`config.mk`:
```
export PLATFORM = ihp-sg13g2
export DESIGN_NAME = z80_bus_master
export DESIGN_NICKNAME = d
export VERILOG_FILES = /design/src/rtl/z80_bus_master.sv
export SDC_FILE = /design/constraint.sdc
export NUM_CORES = 1
export LEC_CHECK = 0
export ABC_AREA = 1
export BUFFER_PORTS_ARGS = -buffer_cell sg13g2_buf_2
export CORE_MARGIN = 25
export CORE_UTILIZATION = 51
export CTS_CLUSTER_DIAMETER = 50
export CTS_CLUSTER_SIZE = 8
export DETAILED_ROUTE_END_ITERATION = 8
export PLACE_DENSITY_LB_ADDON = 0.25
export SYNTH_ARGS = -nofsm -noshare
export SYNTH_HDL_FRONTEND = slang
export SYNTH_SLANG_ARGS = --single-unit
```
`constraint.sdc`:
```
create_clock -name clk -period 1.17 [get_ports clk]
set_input_delay 0.117 -clock clk [delete_from_list [all_inputs] [get_ports clk]]
set_output_delay 0.117 -clock clk [all_outputs]
set_load 0.02 [all_outputs]
```
`src/rtl/z80_bus_master.sv`:
```
// z80_bus_master: drives one Z80 machine cycle per accepted request.
// The cycle types are memory read/write, IO read/write and M1 opcode fetch.
// The bus runs at one T-state per clk cycle.
// Optional feature macro: Z80_BUS_MASTER_REFRESH_EN enables the DRAM refresh
// phase (refresh_n, 7-bit R counter) during M1 T3/T4.
//
// Request handshake: a request is taken on a rising clk edge where
// req_valid && req_ready. req_ready is high only while the FSM is IDLE.
// req_op/req_addr/req_wdata are captured on that edge. Nothing is taken
// while a cycle is active. rsp_valid is a one-clock pulse with no
// back-pressure; it is raised on the first IDLE clock after a completed cycle.
module z80_bus_master (
    input  logic        clk,
    input  logic        reset,
    input  logic        req_valid,
    output logic        req_ready,
    input  logic [2:0]  req_op,
    input  logic [15:0] req_addr,
    input  logic [7:0]  req_wdata,
    output logic        rsp_valid,
    output logic [7:0]  rsp_data,
    output logic [15:0] addr,
    output logic [7:0]  data_out,
    output logic        data_oe,
    input  logic [7:0]  data_in,
    output logic        mreq_n,
    output logic        iorq_n,
    output logic        rd_n,
    output logic        wr_n,
    output logic        m1_n,
    output logic        refresh_n,
    input  logic        wait_n,
    output logic [2:0]  dbg_state_o
);

    typedef enum logic [2:0] {
        S_IDLE = 3'd0,
        S_T1   = 3'd1,
        S_T2   = 3'd2,
        S_TW   = 3'd3,
        S_T3   = 3'd4,
        S_T4   = 3'd5
    } state_t;

    localparam logic [2:0] OP_MEM_RD = 3'b000;
    localparam logic [2:0] OP_MEM_WR = 3'b001;
    localparam logic [2:0] OP_IO_RD  = 3'b010;
    localparam logic [2:0] OP_IO_WR  = 3'b011;
    localparam logic [2:0] OP_M1     = 3'b100;

    state_t      state_q, state_d;
    logic [2:0]  op_q;
    logic [15:0] addr_q;
    logic [7:0]  wdata_q;
    logic [7:0]  rdata_q;
    logic        rsp_valid_q;

    logic accept;
    logic is_mem, is_io, is_m1, is_rsvd, is_wr;
    logic capture_m1, capture_rd;

`ifdef Z80_BUS_MASTER_REFRESH_EN
    logic [6:0] r_q;
`endif

    assign accept  = (state_q == S_IDLE) && req_valid;
    assign is_mem  = (op_q == OP_MEM_RD) || (op_q == OP_MEM_WR);
    assign is_io   = (op_q == OP_IO_RD) || (op_q == OP_IO_WR);
    assign is_m1   = (op_q == OP_M1);
    assign is_rsvd = (op_q > OP_M1);
    // Bit 0 distinguishes write from read for both memory and IO ops.
    assign is_wr   = op_q[0];

    // M1 samples the opcode as the bus leaves the last T2/TW; plain reads
    // sample at the end of T3.
    assign capture_m1 = is_m1 && ((state_q == S_T2) || (state_q == S_TW)) && (state_d == S_T3);
    assign capture_rd = (is_mem || is_io) && !is_wr && (state_q == S_T3);

    assign req_ready   = (state_q == S_IDLE);
    assign rsp_valid   = rsp_valid_q;
    assign rsp_data    = rdata_q;
    assign dbg_state_o = state_q;

    // State register, request latch, read-data capture and completion pulse.
    always_ff @(posedge clk) begin
        if (reset) begin
            state_q     <= S_IDLE;
            op_q        <= 3'b000;
            addr_q      <= 16'h0000;
            wdata_q     <= 8'h00;
            rdata_q     <= 8'h00;
            rsp_valid_q <= 1'b0;
        end else begin
            state_q <= state_d;
            if (accept) begin
                op_q    <= req_op;
                addr_q  <= req_addr;
                wdata_q <= req_wdata;
            end
            rsp_valid_q <= ((state_q == S_T3) && !is_m1) || (state_q == S_T4);
            if (capture_m1 || capture_rd) begin
                rdata_q <= data_in;
            end else if ((state_q == S_T3) && is_rsvd) begin
                rdata_q <= 8'hFF;
            end
        end
    end

`ifdef Z80_BUS_MASTER_REFRESH_EN
    // Refresh row counter; advances once per completed M1 as it leaves T4.
    always_ff @(posedge clk) begin
        if (reset) begin
            r_q <= 7'h00;
        end else if (state_q == S_T4) begin
            r_q <= r_q + 7'h01;
        end
    end
`endif

    // Next-state logic and bus pin decode from the current T-state and op.
    always_comb begin
        state_d   = state_q;
        addr      = 16'h0000;
        data_out  = 8'h00;
        data_oe   = 1'b0;
        mreq_n    = 1'b1;
        iorq_n    = 1'b1;
        rd_n      = 1'b1;
        wr_n      = 1'b1;
        m1_n      = 1'b1;
        refresh_n = 1'b1;

        case (state_q)
            S_IDLE: if (req_valid) state_d = S_T1;
            S_T1:   state_d = S_T2;
            // Reserved ops never wait; IO always gets one TW before wait_n matters.
            S_T2: begin
                if (is_rsvd)      state_d = S_T3;
                else if (is_io)   state_d = S_TW;
                else if (!wait_n) state_d = S_TW;
                else              state_d = S_T3;
            end
            S_TW:   state_d = wait_n ? S_T3 : S_TW;
            S_T3:   state_d = is_m1 ? S_T4 : S_IDLE;
            S_T4:   state_d = S_IDLE;
            default: state_d = S_IDLE;
        endcase

        if (state_q != S_IDLE) begin
            if (is_mem && (state_q != S_T4)) begin
                addr   = addr_q;
                mreq_n = 1'b0;
                if (is_wr) begin
                    data_oe  = 1'b1;
                    data_out = wdata_q;
                    wr_n     = (state_q == S_T1);
                end else begin
                    rd_n = 1'b0;
                end
            end else if (is_io && (state_q != S_T4)) begin
                addr = addr_q;
                if (state_q != S_T1) begin
                    iorq_n = 1'b0;
                    if (is_wr) begin
                        wr_n     = 1'b0;
                        data_oe  = 1'b1;
                        data_out = wdata_q;
                    end else begin
                        rd_n = 1'b0;
                    end
                end
            end else if (is_m1) begin
                if ((state_q == S_T1) || (state_q == S_T2) || (state_q == S_TW)) begin
                    addr   = addr_q;
                    m1_n   = 1'b0;
                    mreq_n = 1'b0;
                    rd_n   = 1'b0;
                end else begin
`ifdef Z80_BUS_MASTER_REFRESH_EN
                    addr      = {9'b0, r_q};
                    refresh_n = 1'b0;
                    mreq_n    = (state_q != S_T3);
`else
                    addr = 16'h0000;
`endif
                end
            end else if (is_rsvd && (state_q != S_T4)) begin
                addr = addr_q;
            end
        end
    end

endmodule

```
Word level (Yosys, flattened, before mapping)
Index checks and enable logic that the tools add are counted.
{"block": "word_totals", "regBits": 39, "latch_bits": 0, "ram_bits": 0, "mem_bits_ro": 0, "in_bits": 39, "output_inout_bits": 44, "elab_cells": 88, "n_memories": 0}
{"block": "op_classes", "add_sub_neg": 0, "n_mul": 0, "div": 0, "magnitude_cmp": 1, "eq_ne": 12, "n_shift": 0, "n_mux": 45, "bitwise_logic": 0, "reduce_logical": 24}
{"operator": "$mux 16", "n": 6}
{"operator": "$mux 8", "n": 7}
{"operator": "$mux 1", "n": 26}
{"operator": "$mux 3", "n": 5}
{"operator": "$pmux 3 s5", "n": 1}
{"operator": "$eq 3x2->1 const B", "n": 4}
{"operator": "$eq 3x3->1 const B", "n": 4}
{"operator": "$logic_and 1x1->1", "n": 10}
{"operator": "$logic_or 1x1->1", "n": 8}
{"operator": "$eq 3x1->1 const B", "n": 2}
{"operator": "$logic_not 3->1", "n": 2}
{"operator": "$gt 3x3->1 const B", "n": 1}
{"operator": "$ne 3x1->1 const B", "n": 1}
{"operator": "$ne 3x3->1 const B", "n": 1}
{"operator": "$reduce_bool 3->1", "n": 1}
{"operator": "$logic_not 1->1", "n": 2}
{"operator": "$reduce_bool 2->1", "n": 1}

Longest topological paths before layout
Gate-level depths: netlist of the first run.
{"block": "logic_depth", "ltp_word": 9, "mapped_depth": 10, "depth_no_buf": 10}

Least setup slack after synthesis of the first run
Ideal clock, no wire load.
{"block": "synth_path", "path_kind": "reg-to-output", "startpoint": "register state_q[1] (netlist: dbg_state_o[1])", "endpoint": "output port data_out[0]", "arrival_time_ns": 1.064, "path_slack_ns": -0.011, "path_stages_with_launch": 9, "path_cell_list": "dfrbpq_1 inv_1 nand2_1 nor2_1 inv_1 nand3_1 a21oi_1 inv_2 nor2_1"}
{"block": "synth_via", "elab_chain_cells": 5, "elab_cells_between_ends": 9}
{"item": "start, declared", "line_no": "51", "source": "state_t state_q, state_d;"}
{"item": "start signal, assigned", "line_no": "94", "source": "state_q <= state_d;"}
{"item": "$ne 3x1->1 or $ne 3x3->1 (tied branches)", "line_no": "162, 150, 160"}
{"item": "$mux 8 or $logic_and 1x1->1 (tied branches)", "line_no": "162, 160"}
{"item": "$mux 8", "line_no": "160", "source": "end else if (is_io && (state_q != S_T4)) begin"}
{"item": "$mux 8", "line_no": "150", "source": "if (is_mem && (state_q != S_T4)) begin"}
{"item": "$mux 8 (*)", "line_no": "149", "source": "if (state_q != S_IDLE) begin"}
{"item": "end, declared", "line_no": "23", "source": "output logic [7:0] data_out,"}
Mark *: on every way between the ends. The rest lies on a longest branch, timed or not.

Worst setup path in the final report of the first run
{"block": "layout_path", "startpoint": "register state_q[1] (netlist: dbg_state_o[1])", "endpoint": "output port rd_n"}
{"block": "layout_via", "elab_chain_cells": 8, "elab_cells_between_ends": 16}
{"item": "$eq 3x1->1 or $eq 3x2->1 (tied branches)", "line_no": "173", "source": "if ((state_q == S_T1) || (state_q == S_T2) || (state_q == S_TW)) begin"}
{"item": "$logic_or 1x1->1 (2 in a row)", "line_no": "173"}
{"item": "$mux 1", "line_no": "173"}
{"item": "$mux 1", "line_no": "172", "source": "end else if (is_m1) begin"}
{"item": "$mux 1", "line_no": "160"}
{"item": "$mux 1", "line_no": "150"}
{"item": "$mux 1 (*)", "line_no": "149"}
{"item": "end, declared", "line_no": "28", "source": "output logic rd_n,"}
Marked as above.

==> results of run 1 <==
## per-layer routing
| layer | up-vias | share of wire, % |
|---|---|---|
| Metal1 | 1159 | - |
| Metal2 | 921 | 58 |
| Metal5 | - | 0 |
| Metal3 | 56 | 38 |
| Metal4 | 0 | 3.6 |
## layout by cell type, fill, tap and decap left out
master	instances
sg13g2_buf_2	90
sg13g2_inv_1	48
sg13g2_tiehi	40
sg13g2_dfrbpq_1	35
sg13g2_a21oi_1	32
sg13g2_buf_1	32
sg13g2_o21ai_1	29
sg13g2_nand2_1	20
sg13g2_nor2_2	17
sg13g2_nor3_2	12
sg13g2_buf_4	12
sg13g2_nand2_2	10
sg13g2_buf_8	9
sg13g2_nand3_1	6
sg13g2_inv_2	6
sg13g2_nor2_1	6
sg13g2_nor2b_1	6
sg13g2_nor3_1	5
sg13g2_dfrbpq_2	4
sg13g2_inv_4	3
sg13g2_a21oi_2	2
sg13g2_nand4_1	2
sg13g2_a21o_1	2
sg13g2_nand2b_1	2
sg13g2_nor2b_2	2
sg13g2_a22oi_1	1
## cells by family after synthesis
family	count (synthesis)
and+or+nand+nor	88
AOI/OAI and AO/OA	66
DFF	39
other	1
buffers and inverters	70
## per-stage QoR
step,cells,hold slack (ns)
3_5_place_dp,392,0.2737
4_1_cts,429,0.03431
6_report,433,0.04384
2_1_floorplan,303,0.1697
5_1_grt,433,0.02179
3_3_place_gp,392,0.2751
## state kept, by name, indices dropped and copies added, names as in the netlist
signal	count
rsp_valid	1
addr_q	16
wdata_q	8
dbg_state_o	3
op_q	3
rsp_data	8
## worst max-delay path: cells and delay by family (launching register included)
kind                   cells  cell delay [ns]
AOI/OAI and AO/OA          2             0.24
buffers and inverters      4             0.27
DFF                        1             0.20
and+or+nand+nor            3             0.21
## how the worst min path moves through the flow
stage | from | to | slack (ns)
2_1_floorplan | reset | dbg_state_o[0]$_SDFF_PP0_ | 0.17
3_3_place_gp | reset | dbg_state_o[0]$_SDFF_PP0_ | 0.28
3_5_place_dp | reset | dbg_state_o[0]$_SDFF_PP0_ | 0.27
4_1_cts | reset | dbg_state_o[0]$_SDFF_PP0_ | 0.03
5_1_grt | reset | dbg_state_o[1]$_SDFF_PP0_ | 0.02
6_report | reset | dbg_state_o[1]$_SDFF_PP0_ | 0.04
## cell type report
type | instances | area share [%]
sequential | 39 | 34.88
clock buffer | 9 | 2.376
inverter | 56 | 6.040
multi-input combinational | 154 | 27.59
clock inverter | 1 | 0.09901
tie | 40 | 5.281
timing repair buffer | 134 | 23.73
## power breakdown
group | switching (W) | internal, W
logic | 0.000420 | 0.000331
registers | 0.0000305 | 0.00196
clock network | 0.000287 | 0.000284
## timing repair
item / 4_1_cts / 5_1_grt
resized for setup: 40 / 26
setup endpoints to repair: 35 / 63
gates cloned: 0 / 0
pin swaps: 4 / 5
hold buffers: 0 / 0
setup buffers: 27 / 6
==> tab_implementation.tex, run 1 <==
\begin{tabular}{lr}
\hline
Metric & Value \\
\hline
\multicolumn{2}{l}{\textbf{Status}} \\
Result of the run & finished with violations \\
Violated checks & negative setup slack \\
\multicolumn{2}{l}{\textbf{Worst hold path}} \\
Number of cells on the worst hold path & 2 \\
Hold Crit Class & primary input to register \\
\multicolumn{2}{l}{\textbf{Synthesis}} \\
Synthesized instance count & 264 \\
Netlist Area Pre-Place & 3769 µm² \\
Post-synth top cells & sg13g2\_inv\_1 (52), sg13g2\_dfrbpq\_1 (39), sg13g2\_a21oi\_1 (33) \\
Share of the synthesized area in the top cell type & 50.70\% \\
FF+latch count, synth & 39 \\
Top-count cell post-synth & sg13g2\_inv\_1 \\
Area leader, netlist & sg13g2\_dfrbpq\_1 \\
Number of distinct library cells after synthesis & 23 \\
Mean Syn Cell Area & 14.27 µm² \\
Share of the synthesized area in compound gates (AO/OA/AOI/OAI) & 16.27\% \\
Area fraction in and, or, nand and nor cells after synthesis & 20.17\% \\
Most frequently used flop master after synthesis & sg13g2\_dfrbpq\_1 \\
Post-synthesis mux area share & 0\% \\
Combinational family with the most area after synthesis & simple AND/OR/NAND/NOR gates \\
Part of the Yosys area used for sequential elements & 50.70\% \\
Largest cells by area after synthesis & sg13g2\_dfrbpq\_1 (51\%), sg13g2\_a21oi\_1 (7.9\%), sg13g2\_inv\_1 (7.5\%) \\
Post-synthesis share of cell area spent on xor and xnor gates & 0\% \\
Count of synthesis-stage warnings from yosys & 1 \\
\multicolumn{2}{l}{\textbf{Die}} \\
Core region area & 7105 µm² \\
Vertical extent of the die & 136.0 µm \\
Die W & 136.0 µm \\
Die Outline Area & 18490 µm² \\
Initial Util & 53.04\% \\
Number of top-level pins & 83 \\
Count of standard-cell rows & 22 \\
Total number of tap cells & 0 \\
\multicolumn{2}{l}{\textbf{STA}} \\
Time the worst path needs with I/O delays and setup & 1.257 ns \\
Number of endpoints failing setup at the final stage & 32 \\
Pins over their fanout limit & 0 \\
Pin slew with the least headroom to its limit & 0.1842 ns \\
Post-route fraction of the period consumed by the critical path & 107.5\% \\
Final worst-path setup slack & -0.08745 ns \\
Fin. max-slew vios & 0 \\
RSZ-0062 raised after global routing & yes \\
Worst slew margin relative to its limit & 92.65\% \\
Final hold violation count & 0 \\
Setup total negative slack & -1.126 ns \\
Maximum clock rate & 0.7953 GHz \\
Clock skew after layout & 0.004100 ns \\
\multicolumn{2}{l}{\textbf{Finish}} \\
Fillers & 315 \\
Fin nets & 473 \\
Flip-flop and latch area & 1918 µm² \\
Post-route cell area & 5498 µm² \\
Area used by multi-input combinational logic & 1517 µm² \\
Area growth from synthesis to layout & 45.88\% \\
Ratio of cells with drive above 1 in the final layout & 38.57\% \\
Number of diodes & 0 \\
Share of the core filled with cells & 77.37\% \\
\multicolumn{2}{l}{\textbf{Power and ir drop}} \\
Peak supply drop & 6.245 mV \\
Cell leakage power & 137.9 nW \\
Final total power & 0.003316 W \\
P per Cell Area & 603.2 nW/µm² \\
\multicolumn{2}{l}{\textbf{Routing}} \\
Routed WL & 9446 µm \\
ANT nets after route & 0 \\
Via density per instance & 4.933 \\
Total via count after detailed routing & 2136 \\
Drt first-iter violations & 138 \\
Metal4 wirelength from detailed routing & 337 µm \\
Number of design rule violations left after detail routing & 0 \\
Metal2 routed wirelength after detailed routing & 5477 µm \\
Metal3 WL post-DR & 3632 µm \\
TritonRoute pass-1 iters & 4 \\
Detailed-route wire length per cell & 21.82 µm \\
\multicolumn{2}{l}{\textbf{Setup path}} \\
Sequence of cells on the critical path & inv\_2 -> nand2\_2 -> nor2\_2 -> inv\_2 -> nand3\_1 -> buf\_1 -> a21o\_1 -> a21o\_1 -> buf\_8 \\
Crit Reg-Reg Endpoint & rsp\_data[4]\$\_SDFFE\_PP0P\_ \\
Critical Path Start Type & register \\
Arrival time of data at the critical path endpoint & 1.14 ns \\
Origin of the critical flop-to-flop path & dbg\_state\_o[1]\$\_SDFF\_PP0\_ \\
Delay of the slowest cell on the worst path & 0.20 ns \\
CP endpoint & rd\_n \\
Worst Setup End Kind & output pin \\
CP max FO & 3 \\
Register-to-Register Path Depth & 12 \\
Worst setup startpoint & dbg\_state\_o[1]\$\_SDFF\_PP0\_ \\
Required time worst endpoint & 1.05 ns \\
Flop-to-flop setup slack & -0.01 ns \\
Slowest cell on the critical path & sg13g2\_dfrbpq\_2 \\
Critical path start-end classification & register to output pin \\
\multicolumn{2}{l}{\textbf{Placed design}} \\
Post-Place Worst Slack & -0.009315 ns \\
Global placement routability congestion & 0.5167 \\
Standard cell area after detailed placement & 4803 µm² \\
Sum of net half-perimeters after detailed placement & 6993 µm \\
Port buffer count & 81 \\
\multicolumn{2}{l}{\textbf{Global routing}} \\
Wire length of the first global-routing pass & 13740 µm \\
Total congestion overflow & 0 \\
Metal3 Use GR & 9.354\% \\
Metal2 track utilization from global routing & 19.10\% \\
Vias in the first global route & 2130 \\
Largest net degree at the start of global routing & 9 \\
Most heavily used metal layer in global routing & Metal2 \\
Initial antenna violation count & 0 \\
Overall track demand over capacity in global routing & 6.913\% \\
Metal4 Use GR & 0.4054\% \\
\multicolumn{2}{l}{\textbf{Flow run}} \\
Max-cap violations & 0 \\
\multicolumn{2}{l}{\textbf{CTS}} \\
Number of buffers inserted during clock tree synthesis & 9 \\
Depth of the CTS H-tree & 3 \\
Clock-pin slew reported for the worst setup and hold paths after clock tree synthesis & 0.04 ns \\
CTS tree & done \\
Sink count of the clock tree & 39 \\
Clock latency at the later pin of the worst-skew pair & 0.22 ns \\
Clk root buf & sg13g2\_buf\_4 \\
CTS Buffer Depth & 2 \\
\hline
\end{tabular}
Power figures use the tool's default switching activity.
==> run 2, diff against run 1 <==
--- a/config.mk
+++ b/config.mk
@@ -12,6 +12,7 @@
 export CTS_CLUSTER_DIAMETER = 50
 export CTS_CLUSTER_SIZE = 8
 export DETAILED_ROUTE_END_ITERATION = 8
+export MAX_ROUTING_LAYER = Metal4
 export PLACE_DENSITY_LB_ADDON = 0.25
 export SYNTH_ARGS = -nofsm -noshare
 export SYNTH_HDL_FRONTEND = slang
==> run 2 against run 1 <==
- hold slack improved by 0.0020 ns
- cell area unchanged
- die area unchanged
- clock power about the same
- non-clock buffer count unchanged
- the flow still finishes with violations (negative setup slack)
- sequential power about the same
- via count increased by 0.66%
==> tab_implementation.tex, run 2 (synthesis gave the netlist of run 1 again) <==
\begin{tabular}{lr}
\hline
Metric & Value \\
\hline
\multicolumn{2}{l}{\textbf{Status}} \\
Result of the run & finished with violations (unchanged) \\
Violated checks & negative setup slack (unchanged) \\
\multicolumn{2}{l}{\textbf{Finish}} \\
Fin nets & 473 (unchanged) \\
Area growth from synthesis to layout & 45.88\% (unchanged) \\
Share of the core filled with cells & 77.37\% (unchanged) \\
Register ranked first by flip-flop count & addr\_q (unchanged) \\
Commonest non-fill, non-tap cell in the layout & sg13g2\_buf\_2 (unchanged) \\
Commonest cells after routing, fill and taps aside & sg13g2\_buf\_2 (90), sg13g2\_inv\_1 (48), sg13g2\_tiehi (40) (unchanged) \\
Fin cells & 433 (unchanged) \\
Number of diodes & 0 (unchanged) \\
Fillers & 315 (unchanged) \\
Ratio of cells with drive above 1 in the final layout & 38.57\% (unchanged) \\
Max reg flops & 16 (unchanged) \\
\multicolumn{2}{l}{\textbf{Routing}} \\
ANT nets after route & 0 (unchanged) \\
Metal2 routed wirelength after detailed routing & 5455 µm (was 5477 µm) \\
Drt first-iter violations & 139 (was 138) \\
TritonRoute pass-1 iters & 4 (unchanged) \\
Via density per instance & 4.965 (was 4.933) \\
Detailed-route wire length per cell & 21.85 µm (was 21.82 µm) \\
Metal3 WL post-DR & 3635 µm (was 3632 µm) \\
Metal4 wirelength from detailed routing & 368 µm (was 337 µm) \\
Total via count after detailed routing & 2150 (was 2136) \\
Routed WL & 9459 µm (was 9446 µm) \\
Number of design rule violations left after detail routing & 0 (unchanged) \\
\multicolumn{2}{l}{\textbf{Die}} \\
Die W & 136.0 µm (unchanged) \\
Die Outline Area & 18490 µm² (unchanged) \\
Initial Util & 53.04\% (unchanged) \\
Core region area & 7105 µm² (unchanged) \\
Count of standard-cell rows & 22 (unchanged) \\
Vertical extent of the die & 136.0 µm (unchanged) \\
Total number of tap cells & 0 (unchanged) \\
Number of top-level pins & 83 (unchanged) \\
\multicolumn{2}{l}{\textbf{Power and ir drop}} \\
Cell leakage power & 137.9 nW (unchanged) \\
Net Switching & 0.0007385 W (was 0.0007381 W) \\
Part of the power in registers & 60.1\% (about the same) \\
Switching power as a share of total power & 22.27\% (was 22.26\%) \\
Peak supply drop & 6.199 mV (was 6.245 mV) \\
Final total power & 0.003317 W (was 0.003316 W) \\
Part of the total power dissipated in the clock network & 17.2\% (about the same) \\
Internal power & 0.002578 W (about the same) \\
Comb pwr share & 22.7\% (about the same) \\
P per Cell Area & 603.3 nW/µm² (was 603.2 nW/µm²) \\
\multicolumn{2}{l}{\textbf{STA}} \\
Time the worst path needs with I/O delays and setup & 1.256 ns (was 1.257 ns) \\
Clock skew after layout & 0.004462 ns (was 0.004100 ns) \\
Final worst-path setup slack & -0.08580 ns (was -0.08745 ns) \\
RSZ-0062 raised after global routing & yes (unchanged) \\
Maximum clock rate & 0.7963 GHz (was 0.7953 GHz) \\
Final hold violation count & 0 (unchanged) \\
Worst slew margin relative to its limit & 92.62\% (was 92.65\%) \\
Fin. max-slew vios & 0 (unchanged) \\
Pin slew with the least headroom to its limit & 0.1849 ns (was 0.1842 ns) \\
Post-route fraction of the period consumed by the critical path & 107.3\% (was 107.5\%) \\
Number of endpoints failing setup at the final stage & 32 (unchanged) \\
Pins over their fanout limit & 0 (unchanged) \\
\multicolumn{2}{l}{\textbf{Placed design}} \\
Sum of net half-perimeters after detailed placement & 6993 µm (unchanged) \\
Port buffer count & 81 (unchanged) \\
DP Cell Count & 392 (unchanged) \\
Global placement routability congestion & 0.6393 (was 0.5167) \\
\multicolumn{2}{l}{\textbf{Global routing}} \\
Total congestion overflow & 0 (unchanged) \\
Wire length of the first global-routing pass & 13760 µm (was 13740 µm) \\
Overall track demand over capacity in global routing & 9.574\% (was 6.913\%) \\
Vias in the first global route & 2144 (was 2130) \\
Initial antenna violation count & 0 (unchanged) \\
Largest net degree at the start of global routing & 9 (unchanged) \\
\multicolumn{2}{l}{\textbf{CTS}} \\
Hold Buf Count CTS & 0 (unchanged) \\
Clock-pin slew reported for the worst setup and hold paths after clock tree synthesis & 0.04 ns (about the same) \\
Number of buffers inserted during clock tree synthesis & 9 (unchanged) \\
Sink count of the clock tree & 39 (unchanged) \\
CTS Buffer Depth & 2 (unchanged) \\
Depth of the CTS H-tree & 3 (unchanged) \\
Clock latency at the later pin of the worst-skew pair & 0.22 ns (about the same) \\
CTS tree & done (unchanged) \\
Clk root buf & sg13g2\_buf\_4 (unchanged) \\
\multicolumn{2}{l}{\textbf{Flow run}} \\
Max-cap violations & 0 (unchanged) \\
\multicolumn{2}{l}{\textbf{Setup path}} \\
Worst Setup End Kind & output pin (unchanged) \\
CP max FO & 3 (unchanged) \\
Critical Path Start Type & register (unchanged) \\
Arrival time of data at the critical path endpoint & 1.14 ns (about the same) \\
Required time worst endpoint & 1.05 ns (about the same) \\
Critical path start-end classification & register to output pin (unchanged) \\
\multicolumn{2}{l}{\textbf{Worst hold path}} \\
Hold Crit Class & primary input to register (unchanged) \\
\hline
\end{tabular}
## run 2: repair_timing
item                       in CTS  in global routing
gates resized for setup        40                 26
pin swaps                       4                  5
setup endpoints to repair      35                 63
setup buffers                  27                  6
## run 2: critical path, cell delays in order (launching register included)
cell and delay [ns]:
sg13g2_dfrbpq_2 0.20, sg13g2_inv_2 0.04, sg13g2_nand2_2 0.04, sg13g2_nor2_2 0.04
sg13g2_inv_2 0.04, sg13g2_nand3_1 0.13, sg13g2_buf_1 0.10, sg13g2_a21o_1 0.11
sg13g2_a21o_1 0.13, sg13g2_buf_8 0.09
## run 2: metal layers
layer / global-route usage (%) / up-vias / part of all wire, %
Metal5: - / - / 0
Metal4: 0.4054 / 0 / 3.9
Metal3: 9.393 / 67 / 38
Metal2: 18.98 / 923 / 58
Metal1: - / 1160 / -
## run 2: final timing paths
kind / startpoint / to / slack (ns) / depth (start not counted)
setup / recovery: dbg_state_o[1]$_SDFF_PP0_ / rd_n / -0.09 / 9
hold / removal: reset / dbg_state_o[1]$_SDFF_PP0_ / 0.05 / 2
setup reg to reg: dbg_state_o[1]$_SDFF_PP0_ / rsp_data[4]$_SDFFE_PP0P_ / -0.02 / 12
hold reg to reg: addr_q[8]$_SDFFE_PP0P_ / addr_q[8]$_SDFFE_PP0P_ / 0.29 / 2
## run 2: area by class of cell
class / instances / area [µm²] / share of cell area [%]
repair buffers: 134 / 1305 / 23.73
clock inverters: 1 / 5.443 / 0.09901
inverters: 56 / 332.0 / 6.040
flip-flops and latches: 39 / 1918 / 34.88
multi-input cells: 154 / 1517 / 27.59
clock buffers: 9 / 130.6 / 2.376
tie cells: 40 / 290.3 / 5.281
## run 2: per-stage QoR
stage | hold WS, ns | TNS [ns] | area (µm²) | worst slack [ns]
floorplan | 0.1697 | 0 | 4057 | 0.07501
global placement | 0.2751 | 0 | 4803 | 0.01969
detailed placement | 0.2737 | -0.01461 | 4803 | -0.009315
CTS | 0.03431 | -0.3064 | 5360 | -0.05318
global route | 0.02363 | -4.376 | 5498 | -0.1894
finish | 0.04588 | -1.064 | 5498 | -0.08580
## run 2: power by group through the flow
stage / Sequential [W] / Combinational [W] / Clock, W
detailed placement: 0.00201 / 0.000540 / 0
floorplan: 0.00202 / 0.000340 / 0
global route: 0.00200 / 0.000824 / 0.000642
global placement: 0.00201 / 0.000531 / 0
CTS: 0.00199 / 0.000688 / 0.000587
finish: 0.00199 / 0.000753 / 0.000571
==> run 3, diff against run 2 <==
--- a/config.mk
+++ b/config.mk
@@ -8,7 +8,8 @@
 export ABC_AREA = 1
 export BUFFER_PORTS_ARGS = -buffer_cell sg13g2_buf_2
 export CORE_MARGIN = 25
-export CORE_UTILIZATION = 51
+export CORE_UTILIZATION = 52
+export CTS_BUF_LIST = sg13g2_buf_8
 export CTS_CLUSTER_DIAMETER = 50
 export CTS_CLUSTER_SIZE = 8
 export DETAILED_ROUTE_END_ITERATION = 8
==> run 3 against run 2 <==
- the run still ends with negative setup slack unresolved
- first-iteration DRC count fell by 1.4%
- cell area fell by 3.1%
- die area fell by 1.2%
- clock power rose by 59%
- global-route usage fell by 0.23 points
- maximum frequency rose by 2.6%
- largest cell class unchanged
==> tab_implementation.tex, run 3 (synthesis gave the netlist of run 1 again) <==
\begin{tabular}{lr}
\hline
Metric & Value \\
\hline
\multicolumn{2}{l}{\textbf{Status}} \\
Result of the run & finished with violations (unchanged) \\
Violated checks & negative setup slack (unchanged) \\
\multicolumn{2}{l}{\textbf{Power and ir drop}} \\
Comb pwr share & 18.3\% (was 22.7\%) \\
Final total power & 0.003564 W (was 0.003317 W) \\
Internal power & 0.002803 W (was 0.002578 W) \\
Cell leakage power & 135.9 nW (was 137.9 nW) \\
Part of the power in registers & 56.2\% (was 60.1\%) \\
Switching power as a share of total power & 21.36\% (was 22.27\%) \\
P per Cell Area & 668.8 nW/µm² (was 603.3 nW/µm²) \\
Part of the total power dissipated in the clock network & 25.5\% (was 17.2\%) \\
Peak supply drop & 7.376 mV (was 6.199 mV) \\
Net Switching & 0.0007611 W (was 0.0007385 W) \\
\multicolumn{2}{l}{\textbf{CTS}} \\
Clock latency at the later pin of the worst-skew pair & 0.17 ns (was 0.22 ns) \\
Depth of the CTS H-tree & 3 (unchanged) \\
Clock-pin slew reported for the worst setup and hold paths after clock tree synthesis & 0.03 ns (was 0.04 ns) \\
CTS tree & done (unchanged) \\
CTS Buffer Depth & 2 (unchanged) \\
Number of buffers inserted during clock tree synthesis & 9 (unchanged) \\
Clk root buf & sg13g2\_buf\_8 (was sg13g2\_buf\_4) \\
Sink count of the clock tree & 39 (unchanged) \\
\multicolumn{2}{l}{\textbf{Setup path}} \\
Critical path start-end classification & register to output pin (unchanged) \\
CP max FO & 4 (was 3) \\
Worst setup startpoint & dbg\_state\_o[1]\$\_SDFF\_PP0\_ (unchanged) \\
Crit Reg-Reg Endpoint & rsp\_data[7]\$\_SDFFE\_PP0P\_ (was rsp\_data[4]\$\_SDFFE\_PP0P\_) \\
Critical Path Start Type & register (unchanged) \\
Flop-to-flop setup slack & 0.05 ns (was -0.02 ns) \\
CP endpoint & rd\_n (unchanged) \\
Required time worst endpoint & 1.05 ns (about the same) \\
Arrival time of data at the critical path endpoint & 1.11 ns (was 1.14 ns) \\
Worst Setup End Kind & output pin (unchanged) \\
Register-to-Register Path Depth & 10 (was 12) \\
Origin of the critical flop-to-flop path & dbg\_state\_o[1]\$\_SDFF\_PP0\_ (unchanged) \\
\multicolumn{2}{l}{\textbf{STA}} \\
Final hold violation count & 0 (unchanged) \\
RSZ-0062 raised after global routing & yes (unchanged) \\
Clock skew after layout & 0.002362 ns (was 0.004462 ns) \\
Final worst-path setup slack & -0.05352 ns (was -0.08580 ns) \\
Worst slew margin relative to its limit & 93.32\% (was 92.62\%) \\
Post-route fraction of the period consumed by the critical path & 104.6\% (was 107.3\%) \\
Pins over their fanout limit & 0 (unchanged) \\
Fin. max-slew vios & 0 (unchanged) \\
Pin slew with the least headroom to its limit & 0.1674 ns (was 0.1849 ns) \\
Time the worst path needs with I/O delays and setup & 1.224 ns (was 1.256 ns) \\
Number of endpoints failing setup at the final stage & 10 (was 32) \\
Maximum clock rate & 0.8173 GHz (was 0.7963 GHz) \\
\multicolumn{2}{l}{\textbf{Die}} \\
Vertical extent of the die & 135.1 µm (was 136.0 µm) \\
Initial Util & 53.64\% (was 53.04\%) \\
Total number of tap cells & 0 (unchanged) \\
Number of top-level pins & 83 (unchanged) \\
Die Outline Area & 18260 µm² (was 18490 µm²) \\
Die W & 135.1 µm (was 136.0 µm) \\
Count of standard-cell rows & 22 (unchanged) \\
Core region area & 7025 µm² (was 7105 µm²) \\
\multicolumn{2}{l}{\textbf{Worst hold path}} \\
Hold Crit Class & primary input to register (unchanged) \\
\multicolumn{2}{l}{\textbf{Finish}} \\
Number of diodes & 0 (unchanged) \\
Fillers & 346 (was 315) \\
Area growth from synthesis to layout & 41.41\% (was 45.88\%) \\
Register ranked first by flip-flop count & addr\_q (unchanged) \\
Max reg flops & 16 (unchanged) \\
Commonest cells after routing, fill and taps aside & sg13g2\_buf\_2 (85), sg13g2\_inv\_1 (51), sg13g2\_tiehi (40) (was sg13g2\_buf\_2 (90), sg13g2\_inv\_1 (48), sg13g2\_tiehi (40)) \\
Ratio of cells with drive above 1 in the final layout & 34.37\% (was 38.57\%) \\
Commonest non-fill, non-tap cell in the layout & sg13g2\_buf\_2 (unchanged) \\
Fin nets & 459 (was 473) \\
\multicolumn{2}{l}{\textbf{Global routing}} \\
Vias in the first global route & 2074 (was 2144) \\
Initial antenna violation count & 0 (unchanged) \\
Largest net degree at the start of global routing & 9 (unchanged) \\
Total congestion overflow & 0 (unchanged) \\
Wire length of the first global-routing pass & 13270 µm (was 13760 µm) \\
Overall track demand over capacity in global routing & 9.342\% (was 9.574\%) \\
\multicolumn{2}{l}{\textbf{Routing}} \\
ANT nets after route & 0 (unchanged) \\
Drt first-iter violations & 137 (was 139) \\
Number of design rule violations left after detail routing & 0 (unchanged) \\
Total via count after detailed routing & 2037 (was 2150) \\
Via density per instance & 4.862 (was 4.965) \\
TritonRoute pass-1 iters & 4 (unchanged) \\
Metal3 WL post-DR & 3435 µm (was 3635 µm) \\
Metal2 routed wirelength after detailed routing & 5273 µm (was 5455 µm) \\
Metal4 wirelength from detailed routing & 318 µm (was 368 µm) \\
Detailed-route wire length per cell & 21.55 µm (was 21.85 µm) \\
Routed WL & 9028 µm (was 9459 µm) \\
\multicolumn{2}{l}{\textbf{Flow run}} \\
Max-cap violations & 0 (unchanged) \\
\multicolumn{2}{l}{\textbf{Placed design}} \\
Port buffer count & 81 (unchanged) \\
Global placement routability congestion & 0.6508 (was 0.6393) \\
Sum of net half-perimeters after detailed placement & 7088 µm (was 6993 µm) \\
Post-Place Worst Slack & -0.02375 ns (was -0.009315 ns) \\
\hline
\end{tabular}
-- run 3: final cells by class --
type / count / area, µm² / share of cell area [%]
inverter: 56 / 333.9 / 6.265
clock buffer: 9 / 212.3 / 3.984
tie: 40 / 290.3 / 5.448
sequential: 39 / 1918 / 35.99
multi-input combinational: 154 / 1452 / 27.24
clock inverter: 1 / 5.443 / 0.1021
timing repair buffer: 120 / 1118 / 20.97
-- run 3: power groups by stage --
stage	clock network [W]	registers, W	logic, W
final	0.000909	0.00200	0.000654
after global routing	0.000985	0.00201	0.000720
after CTS	0.000930	0.00200	0.000591
after detailed placement	0	0.00201	0.000547
after global placement	0	0.00201	0.000533
after floorplan	0	0.00202	0.000340
-- run 3: what timing repair did --
action | 4_1_cts | 5_1_grt
hold endpoints to repair | 0 | 0
hold buffers | 0 | 0
setup buffers | 10 | 5
gates resized for setup | 18 | 18
pin swaps | 1 | 4
setup endpoints to repair | 35 | 34
-- run 3: worst min path at each step --
stage	endpoint	from	depth (start not counted)
after floorplan	dbg_state_o[0]$_SDFF_PP0_	reset	1
after global placement	dbg_state_o[0]$_SDFF_PP0_	reset	2
after detailed placement	dbg_state_o[1]$_SDFF_PP0_	reset	2
after CTS	dbg_state_o[1]$_SDFF_PP0_	reset	2
after global routing	dbg_state_o[1]$_SDFF_PP0_	reset	2
final	dbg_state_o[1]$_SDFF_PP0_	reset	2
-- run 3: metrics by stage --
step	setup TNS, ns	utilization, %	instance area [µm²]	hold WS [ns]	cells
2_1_floorplan	0	-	4057	0.1697	303
3_3_place_gp	0	68.62	4821	0.2735	394
3_5_place_dp	-0.1606	68.62	4821	0.2761	394
4_1_cts	-0.1444	73.76	5182	0.09573	414
5_1_grt	-1.416	75.85	5329	0.09470	419
6_report	-0.1397	75.85	5329	0.1034	419
-- run 3: per-layer routing --
layer	vias up	share of wire (%)	GRT usage, %
Metal4	0	3.5	0.4627
Metal1	1133	-	-
Metal3	57	38	9.279
Metal5	-	0	-
Metal2	847	58	18.30
-- run 3: worst max-delay path, stage by stage (launching register included) --
cell	delay, ns
sg13g2_dfrbpq_2	0.21
sg13g2_inv_4	0.04
sg13g2_nand2_2	0.04
sg13g2_nor2_2	0.03
sg13g2_inv_2	0.03
sg13g2_nand3_1	0.15
sg13g2_buf_1	0.11
sg13g2_a21o_1	0.12
sg13g2_a21o_1	0.13
sg13g2_buf_8	0.08
